--- src/rtl/if_fetch_q.sv ---
// Instruction fetch unit: single-outstanding memory requester feeding a small in-order
// fetch queue whose head drives the decode interface; redirects flush the queue and steer the PC.
module if_fetch_q #(
    parameter int              AW       = 16,
    parameter int              DW       = 16,
    parameter int              OFF_W    = 11,
    parameter int              DEPTH    = 2,
    parameter logic [AW-1:0]   RESET_PC = '0
) (
    input  logic             clk,
    input  logic             rst,
    input  logic             redir_valid_i,
    input  logic             redir_abs_i,
    input  logic [AW-1:0]    redir_base_i,
    input  logic [OFF_W-1:0] redir_off_i,
    input  logic [AW-1:0]    redir_addr_i,
    output logic             imem_req_o,
    output logic [AW-1:0]    imem_addr_o,
    input  logic             imem_gnt_i,
    input  logic             imem_rvalid_i,
    input  logic [DW-1:0]    imem_rdata_i,
    output logic             id_valid_o,
    input  logic             id_ready_i,
    output logic [DW-1:0]    id_instr_o,
    output logic [AW-1:0]    id_pc_o,
    output logic [AW-1:0]    id_pc_next_o,
    output logic [1:0]       dbg_state_o
);
    // Handshakes: imem request transfers when imem_req_o && imem_gnt_i; decode transfer
    // (pop) when id_valid_o && id_ready_i; both are void in a cycle with redir_valid_i high.
    localparam int CW = $clog2(DEPTH + 1);

    typedef enum logic [1:0] {
        S_REQ  = 2'd0,
        S_WAIT = 2'd1,
        S_HOLD = 2'd2
    } state_e;

    state_e          state_q;
    logic [AW-1:0]   pc_q;
    logic [AW-1:0]   req_pc_q;
    logic            drop_q;
    logic [CW-1:0]   cnt_q;
    logic [CW-1:0]   cnt_d;
    logic [DW-1:0]   instr_q [DEPTH];
    logic [DW-1:0]   instr_d [DEPTH];
    logic [AW-1:0]   epc_q   [DEPTH];
    logic [AW-1:0]   epc_d   [DEPTH];
    logic [AW-1:0]   target;
    logic [AW-1:0]   pc_inc;
    logic [CW-1:0]   wr_idx;
    logic            push;
    logic            pop;
    logic            space_after;

    assign id_valid_o   = (cnt_q != '0);
    assign id_instr_o   = instr_q[0];
    assign id_pc_o      = epc_q[0];
    assign id_pc_next_o = id_valid_o ? epc_q[0] + AW'(1) : '0;
    assign imem_req_o   = (state_q == S_REQ) && !rst;
    assign imem_addr_o  = pc_q;
    assign dbg_state_o  = state_q;

    // Queue is a shift register with the head in slot 0, so id_* come straight from flops.
    always_comb begin
        target      = redir_abs_i ? redir_addr_i
                    : redir_base_i + {{(AW-OFF_W){redir_off_i[OFF_W-1]}}, redir_off_i};
        pc_inc      = pc_q + AW'(1);
        pop         = id_valid_o && id_ready_i && !redir_valid_i;
        push        = (state_q == S_WAIT) && imem_rvalid_i && !drop_q && !redir_valid_i;
        wr_idx      = cnt_q - CW'(pop);
        for (int i = 0; i < DEPTH; i++) begin
            instr_d[i] = instr_q[i];
            epc_d[i]   = epc_q[i];
        end
        if (pop) begin
            for (int i = 0; i < DEPTH - 1; i++) begin
                instr_d[i] = instr_q[i+1];
                epc_d[i]   = epc_q[i+1];
            end
        end
        if (push) begin
            for (int i = 0; i < DEPTH; i++) begin
                if (CW'(i) == wr_idx) begin
                    instr_d[i] = imem_rdata_i;
                    epc_d[i]   = req_pc_q;
                end
            end
        end
        cnt_d       = redir_valid_i ? '0 : cnt_q + CW'(push) - CW'(pop);
        space_after = int'(cnt_d) < DEPTH;
    end

    always_ff @(posedge clk) begin
        if (rst) begin
            state_q  <= S_REQ;
            pc_q     <= RESET_PC;
            req_pc_q <= '0;
            drop_q   <= 1'b0;
            cnt_q    <= '0;
            for (int i = 0; i < DEPTH; i++) begin
                instr_q[i] <= '0;
                epc_q[i]   <= '0;
            end
        end else begin
            cnt_q <= cnt_d;
            for (int i = 0; i < DEPTH; i++) begin
                instr_q[i] <= instr_d[i];
                epc_q[i]   <= epc_d[i];
            end
            case (state_q)
                S_REQ: begin
                    if (imem_gnt_i) begin
                        state_q  <= S_WAIT;
                        req_pc_q <= pc_q;
                        drop_q   <= redir_valid_i;
                        pc_q     <= redir_valid_i ? target : pc_inc;
                    end else if (redir_valid_i) begin
                        pc_q <= target;
                    end
                end
                S_WAIT: begin
                    if (imem_rvalid_i) begin
                        drop_q <= 1'b0;
                        if (redir_valid_i || drop_q) begin
                            state_q <= S_REQ;
                        end else begin
                            state_q <= space_after ? S_REQ : S_HOLD;
                        end
                        if (redir_valid_i) begin
                            pc_q <= target;
                        end
                    end else if (redir_valid_i) begin
                        drop_q <= 1'b1;
                        pc_q   <= target;
                    end
                end
                S_HOLD: begin
                    if (redir_valid_i) begin
                        state_q <= S_REQ;
                        pc_q    <= target;
                    end else if (pop) begin
                        state_q <= S_REQ;
                    end
                end
                default: state_q <= S_REQ;
            endcase
        end
    end
endmodule

--- config.mk ---
export PLATFORM = ihp-sg13g2
export DESIGN_NAME = if_fetch_q
export DESIGN_NICKNAME = d
export VERILOG_FILES = /design/src/rtl/if_fetch_q.sv
export SDC_FILE = /design/constraint.sdc
export NUM_CORES = 1
export LEC_CHECK = 0
export BUFFER_PORTS_ARGS = -buffer_cell sg13g2_buf_4
export CORE_ASPECT_RATIO = 0.9
export CORE_MARGIN = 24
export CORE_UTILIZATION = 55
export CTS_CLUSTER_DIAMETER = 80
export CTS_CLUSTER_SIZE = 4
export DETAILED_ROUTE_END_ITERATION = 10
export PLACE_DENSITY = 0.77
export SETUP_SLACK_MARGIN = 0.4
export SYNTH_ARGS = -nofsm -noshare
export SYNTH_HDL_FRONTEND = slang
export SYNTH_SLANG_ARGS = --single-unit
--- constraint.sdc ---
create_clock -name clk -period 2.7 [get_ports clk]
set_input_delay 0.27 -clock clk [delete_from_list [all_inputs] [get_ports clk]]
set_output_delay 0.27 -clock clk [all_outputs]
set_load 0.05 [all_outputs]
==> results of run 1 <==
-- timing repair --
item | 4_1_cts | 5_1_grt
setup buffers | 0 | 2
endpoints found under the setup margin | 0 | 1
resized for setup | 0 | 2
-- synth_stat cells, drive strengths merged --
cell type    n  area (um2)
dfrbpq     101        4950
and4         4        58.1
and3         3        38.1
nand2b      11        99.8
mux2        42         762
xnor2       24         348
tiehi        1        7.26
nor4         7        98.0
o21ai       28         254
a22oi       13         141
buf         91         719
nor2       123         904
nand2      121         878
nor2b       11        99.8
a21o         7        88.9
inv         22         120
nand3b       2        25.4
nor3        56         523
a21oi       81         740
xor2        14         203
a221oi       8         116
or2          5        45.4
or4          1        14.5
and2        12         111
nand3       11        99.8
nand4        3        32.7
-- cell type report --
class                      instances  area (um2)  share of cell area, %
inverter                          22         120                  0.814
clock inverter                    11        59.9                  0.407
sequential                       101        4950                   33.7
multi-input combinational        587        5680                   38.6
clock buffer                      17         749                   5.09
timing repair buffer             200        2420                   16.4
tie                              101         733                   4.98
-- worst max-delay path, cell delays in order (launching register included) --
cell and delay (ns):
dfrbpq_1 0.22, and4_1 0.21, and3_1 0.18, and4_1 0.19, and2_2 0.13, and4_1 0.20, nand3_1 0.12, xor2_1 0.14
nor2_2 0.07, buf_4 0.13
-- sequential cells by signal (all words and copies together) (netlist names) --
name         count
drop_q           1
req_pc_q        16
epc_q           32
imem_addr_o     16
dbg_state_o      2
cnt_q            2
instr_q         32
-- routing by layer --
metal   vias up  wire, um  GRT usage [%]
Metal1     3080         -              -
Metal5        -         0              0
Metal3      131     11200           14.4
Metal2     2636     13000           22.7
Metal4        0       624          0.120
-- where the power goes --
group	internal [mW]	switching, mW	total [mW]
combinational	0.174	0.233	0.408
clock	0.898	0.443	1.34
sequential	2.09	0.0346	2.12
-- final timing paths --
check	startpoint	endpoint	slack, ns	cells after the start
worst max-delay path	epc_q[0][2]	id_pc_next_o[15]	0.54	9
worst min-delay path	imem_rdata_i[11]	instr_q[0][27]	0.15	3
worst max register to register	dbg_state_o[1]	instr_q[0][16]	0.87	10
worst min register to register	epc_q[0][17]	epc_q[0][17]	0.30	2
-- logic make-up (layout without fill, tap and decap cells) --
logic type	after synthesis	in the layout	share of synthesized area (%)
and+or+nand+nor	370	370	26.4
AOI/OAI and AO/OA	137	137	11.7
buffers and inverters	113	250	7.31
DFF	101	101	43.1
muxes	42	42	6.64
xor gates and xnor gates	38	38	4.81
other	1	101	0.0633
==> summary.txt, run 1 <==
status - finished, violations left
failing checks - fanout limit
leakage power - 435 nW
vias per cell - 5.63
die area - 37100 um2
Routability Congestion - 0.543
Core Region - 20100 um2
Place WS - 0.813 ns
Worst slew margin - 83.7%
commonest non-fill, non-tap cell in the layout - buf_4
CTS Sinks - 101
endpoints failing setup - 0
Overall Power - 3.87 mW
ANT cells - 0
final hold violations - 0
# IOs - 134
Tap Count - 0
final core utilization - 73.1%
RSZ-0062 raised after global routing - no
Crit Path Max Fanout - 5
first-pass GRT wire length - 39.1 mm
Remaining Overflow, GRT - 0
initial core utilization - 57.0%
syn_area_per_cell - 14.3 um2
Max Slew Vio Count - 0
Worst Tran Pin Value - 0.409 ns
antenna-violating nets left - 0
via count - 5847
Max Clk Rate - 0.463 GHz
min-delay worst type - primary input to flop
CP Launch Type - flop
Synth Register Bits - 101
dpl hpwl - 20.4 mm
Synth cell types - 35
Req. time, crit path - 2.43 ns
initial drt markers - 329
hold slack final - 0.148 ns
CTS hold repair buffers - 0
CTS tree - done
crit path DAT - 1.89 ns
row cnt - 35
number of global-route vias before repair - 6042
final worst slack - 0.542 ns
Die Wd - 200 um
Filler Cell Count - 937
routed length per instance - 23.9 um
drt drc - 0
Layout Area Growth over Synthesis - 28.2%
final wirelength - 24.8 mm
placed insts - 1009
max-capacitance violation count - 0
setup_tns - 0 ns
path type of the worst setup path - flop to primary output
Seq/Total Area, Yosys - 43.1%
Syn Inst Count - 802
design area - 14700 um2
Post-DP Area - 13900 um2
Clock Pin Slew Worst Setup and Hold Paths - 0.03 ns
max-fanout violation count - 1
commonest cells after routing, fill and taps aside - buf_4, nand2_1, nor2_1
H-tree levels - 4
1st-pass router iterations - 6
Period minus WS final - 2.16 ns
Root Buffer Master - buf_8
Post-Syn Area - 11500 um2
clock latency on the worst-skew pair - 0.30 ns
largest net degree at the start of global routing - 17
NumNets Final - 1096
share of post-route cells with drive strength above 1 - 15.7%
maximum buffer depth of the clock tree - 2
period utilization - 79.9%
IO buf count - 133
gr usage total - 9.07%
initial antenna violation count - 0
Max VDD drop - 8.79 mV
Non-Filler Instances - 1039
Cell Pwr Density - 263 nW/um2
Num CTS Buffers - 17
height of the die - 185 um
number of synthesis warnings - 1
Worst Skew - 0.0121 ns
crit end category - primary output
Note: power is estimated with default switching activity, not from simulation.
==> run 2: changes to the inputs <==
ABC_AREA = 1   (was unset)
CORE_UTILIZATION = 51   (was 55)
PLACE_DENSITY = 0.76   (was 0.77)
clock period = 1.7 ns   (was 2.7 ns; I/O delays follow)
==> summary.txt, run 2 <==
dpl hpwl - 19.3 mm
number of synthesis warnings - 1
Max Slew Vio Count - 0
crit path DAT - 2.09 ns
number of global-route vias before repair - 6523
antenna-violating nets left - 0
die area - 37700 um2
sw power - 1.32 mW
slowest stage cell on the critical path - dfrbpq_2
Metal2 wire length - 18.2 mm
CP Launch Type - flop
max-fanout violation count - 1
min-delay worst type - primary input to flop
Root Buffer Master - buf_8
gr usage total - 9.74%
routed wl Metal3 - 15.0 mm
Crit Path Max Fanout - 3
Clk network pwr share - 34.5%
RR Startpoint - dbg_state_o[0]
crit path capture - id_pc_next_o[15]
Filler Cell Count - 644
Synth area leaders - dfrbpq_1, a21oi_1, o21ai_1, nor2_1, buf_1
register share of total power - 52.5%
most common flop cell mapped by yosys - dfrbpq_1
crit end category - primary output
status - finished, violations left
most frequent cell after synthesis - a21oi_1
Metal4 wire length - 3.91 mm
drt drc - 0
Routability Congestion - 0.560
Core Region - 20900 um2
initial drt markers - 704
commonest cells after routing, fill and taps aside - buf_1, buf_4, tiehi
design area - 18000 um2
syn_area_per_cell - 13.4 um2
Syn Inst Count - 814
maximum buffer depth of the clock tree - 2
Multi-input gate area - 5530 um2
Seq/Total Area, Yosys - 45.5%
RSZ-0062 raised after global routing - yes
Synth Register Bits - 101
Worst slew margin - 89.8%
uppermost layer routed - Metal5
period utilization - 133%
Worst Tran Pin Value - 0.256 ns
H-tree levels - 4
post-synth top area share - 45.5%
R2R cell count - 20
CTS Sinks - 101
final wirelength - 37.1 mm
sw frac - 20.5%
initial core utilization - 52.0%
ANT cells - 0
# IOs - 134
FF-to-FF End - imem_addr_o[14]
final hold violations - 0
Period minus WS final - 2.26 ns
Max VDD drop - 8.29 mV
CP peak stage delay - 0.19 ns
row cnt - 36
Clock Pin Slew Worst Setup and Hold Paths - 0.03 ns
commonest non-fill, non-tap cell in the layout - buf_1
vias per cell - 6.06
largest registers - epc_q x32, instr_q x32
Die Wd - 202 um
Post-DP Area - 14100 um2
Comb pwr share - 13.0%
final core utilization - 86.0%
Tap Count - 0
IO buf count - 133
path type of the worst setup path - flop to primary output
height of the die - 187 um
CTS tree - done
Power Internal - 5.12 mW
share of post-route cells with drive strength above 1 - 34.9%
failing checks - fanout limit, setup timing
Req. time, crit path - 1.53 ns
Num CTS Buffers - 17
final worst slack - -0.557 ns
Remaining Overflow, GRT - 0
Layout Area Growth over Synthesis - 65.3%
leakage power - 389 nW
routed length per instance - 29.8 um
Worst Skew - 0.00570 ns
largest net degree at the start of global routing - 17
NumNets Final - 1302
Critical Path Source - epc_q[0][1]
Place WS - -0.142 ns
Reg2Reg Setup Slack - -0.30 ns
Synth cell types - 25
via count - 7544
Post-synth top cells - a21oi_1, dfrbpq_1, o21ai_1
max-capacitance violation count - 0
Max Clk Rate - 0.443 GHz
register area - 4960 um2
1st-pass router iterations - 4
largest area contributor in the netlist - dfrbpq_1
endpoints failing setup - 25
Cell Pwr Density - 358 nW/um2
Overall Power - 6.44 mW
initial antenna violation count - 0
Post-Syn Area - 10900 um2
clock latency on the worst-skew pair - 0.30 ns
first-pass GRT wire length - 42.9 mm
[run 2: worst min-delay path by stage]
stage	startpoint	to	slack, ns	depth (start not counted)
3_3_place_gp	epc_q[0][25]	epc_q[0][25]	0.28	2
6_report	redir_valid_i	cnt_q[0]	0.04	2
5_1_grt	imem_rdata_i[14]	instr_q[0][14]	0.02	3
3_5_place_dp	epc_q[0][17]	epc_q[0][17]	0.28	2
2_1_floorplan	instr_q[0][31]	instr_q[0][31]	0.27	2
4_1_cts	imem_rdata_i[14]	instr_q[0][14]	0.04	3
[run 2: cell type report]
type | count | share of cell area, %
timing repair buffer | 382 | 29.6
tie | 101 | 4.08
clock inverter | 11 | 0.333
inverter | 98 | 3.48
multi-input combinational | 535 | 30.8
sequential | 101 | 27.6
clock buffer | 17 | 4.17
[run 2: cells by family (layout without fill, tap and decap cells)]
kind of cell / Yosys count / in the layout / share of synthesized area (%)
and+or+nand+nor: 283 / 283 / 21.5
AOI/OAI and AO/OA: 234 / 234 / 20.2
buffers and inverters: 177 / 508 / 10.3
DFF: 101 / 101 / 45.5
xor gates and xnor gates: 18 / 18 / 2.40
other: 1 / 101 / 0.0667
[run 2: power by group through the flow]
| stage | combinational (mW) | clock (mW) | sequential (mW) |
|---|---|---|---|
| after global routing | 0.895 | 2.33 | 3.39 |
| after floorplan | 0.332 | 0 | 3.44 |
| final | 0.835 | 2.22 | 3.38 |
| after CTS | 0.690 | 2.17 | 3.37 |
| after detailed placement | 0.632 | 0 | 3.40 |
| after global placement | 0.626 | 0 | 3.40 |
[run 2: repair_timing]
item / in CTS / in global routing
hold buffers: 0 / 0
setup buffers: 80 / 46
pin swaps: 41 / 68
gates resized for setup: 114 / 211
setup endpoints to repair: 88 / 114
[run 2: routing by layer]
metal   global-route usage, %  up-vias
Metal5                      0        -
Metal4                 0.0359        8
Metal3                   15.5      518
Metal2                   24.6     3533
Metal1                      -     3485
[run 2: through the flow]
| stage | std cells | hold slack (ns) | TNS (ns) |
|---|---|---|---|
| final | 1245 | 0.0437 | -7.75 |
| after global routing | 1245 | 0.0241 | -11.29 |
| after CTS | 1199 | 0.0362 | -2.75 |
| after detailed placement | 1091 | 0.283 | -0.541 |
| after global placement | 1091 | 0.278 | -0.0968 |
| after floorplan | 914 | 0.269 | -0.572 |
[run 2: worst max-delay path: cells and delay by family, from the launching register on]
family                 cells  cell delay (ns)
and+or+nand+nor           14             0.73
AOI/OAI and AO/OA          2             0.18
buffers and inverters     15             0.71
DFF                        1             0.19
==> run 3: changes to the inputs <==
CTS_CLUSTER_DIAMETER = 50   (was 80)
PLACE_DENSITY = 0.8   (was 0.76)
==> summary.txt, run 3 (synthesized netlist as in run 2, its figures left out) <==
largest registers - epc_q x32, instr_q x32
H-tree levels - 4
initial drt markers - 920
RSZ-0062 raised after global routing - yes
Worst slew margin - 87.6%
design area - 18500 um2
crit end category - primary output
antenna-violating nets left - 0
path type of the worst setup path - flop to primary output
via count - 8438
Max Slew Vio Count - 0
Filler Cell Count - 469
Post-DP Area - 14100 um2
max-fanout violation count - 1
final hold violations - 0
Max Clk Rate - 0.396 GHz
hold slack final - 0.0496 ns
drt drc - 0
crit path DAT - 2.35 ns
Worst Tran Pin Value - 0.312 ns
register area - 4960 um2
gr usage total - 10.9%
ANT cells - 0
die area - 37700 um2
Core Region - 20900 um2
Root Buffer Master - buf_8
initial antenna violation count - 0
Max VDD drop - 9.96 mV
period utilization - 148%
Worst Skew - 0.00776 ns
Layout Area Growth over Synthesis - 70.4%
dpl hpwl - 19.0 mm
setup_tns - -14.34 ns
CTS Sinks - 101
leakage power - 394 nW
height of the die - 187 um
Req. time, crit path - 1.53 ns
row cnt - 36
Clock Pin Slew Worst Setup and Hold Paths - 0.03 ns
max-capacitance violation count - 0
status - finished, violations left
CP peak stage delay - 0.20 ns
Remaining Overflow, GRT - 0
Crit Path Max Fanout - 3
final wirelength - 43.8 mm
failing checks - fanout limit, setup timing
clock latency on the worst-skew pair - 0.30 ns
number of global-route vias before repair - 6863
NumNets Final - 1350
final worst slack - -0.823 ns
Tap Count - 0
CTS tree - done
Multi-input gate area - 5530 um2
min-delay worst type - primary input to flop
CP Launch Type - flop
commonest cells after routing, fill and taps aside - buf_1, buf_4, tiehi
1st-pass router iterations - 5
final core utilization - 88.7%
Routability Congestion - 0.547
largest net degree at the start of global routing - 17
slowest stage cell on the critical path - dfrbpq_2
Die Wd - 202 um
Period minus WS final - 2.52 ns
vias per cell - 6.53
commonest non-fill, non-tap cell in the layout - buf_1
IO buf count - 133
# IOs - 134
Num CTS Buffers - 17
endpoints failing setup - 28
share of post-route cells with drive strength above 1 - 34.8%
routed length per instance - 33.9 um
initial core utilization - 52.0%
maximum buffer depth of the clock tree - 2
Cell Pwr Density - 349 nW/um2
first-pass GRT wire length - 47.2 mm
[run 3: layout make-up]
type,instances,area share (%)
Timing Repair Buffer,430,31.9
Multi-Input combinational cell,535,29.8
Sequential cell,101,26.8
Clock buffer,17,4.04
Tie cell,101,3.96
Inverter,98,3.20
Clock inverter,11,0.323
[run 3: what timing repair did]
item,in CTS,in global routing
pin swaps,47,59
gates cloned,0,0
resized for setup,155,176
setup buffers,141,31
hold buffers,0,0
endpoints found under the setup margin,89,101
[run 3: layer usage]
layer   track usage [%]  up-vias  wire length, um
Metal5                0        -              295
Metal4             1.13       20             6950
Metal3             15.3      832            16600
Metal2             29.0     4007            20000
Metal1                -     3579                -
[run 3: per-stage QoR]
stage	cells	worst slack [ns]	total power, mW
after floorplan	914	-0.166	3.77
after global placement	1092	-0.0439	4.02
after detailed placement	1093	-0.108	4.03
after CTS	1262	-0.333	6.24
after global routing	1293	-1.02	6.59
final	1293	-0.823	6.47
[run 3: worst max-delay path, delay by kind of cell (launching register included)]
family,cells,cell delay [ns]
AOI/OAI and AO/OA,2,0.19
and+or+nand+nor,14,0.84
buffers and inverters,15,0.83
DFF,1,0.20
[run 3: path summary, 6_finish.rpt]
path	slack, ns	cells past startpoint	to	start
setup reg to reg	-0.45	22	imem_addr_o[15]	dbg_state_o[0]
hold reg to reg	0.29	2	instr_q[0][22]	instr_q[0][22]
setup / recovery	-0.82	31	id_pc_next_o[15]	epc_q[0][0]
hold / removal	0.05	2	cnt_q[0]	redir_valid_i
[run 3: where the power goes]
part	switching [mW]	internal [mW]	total (mW)
Sequential	0.0671	3.32	3.39
Clock	0.823	1.43	2.25
Combinational	0.481	0.344	0.825
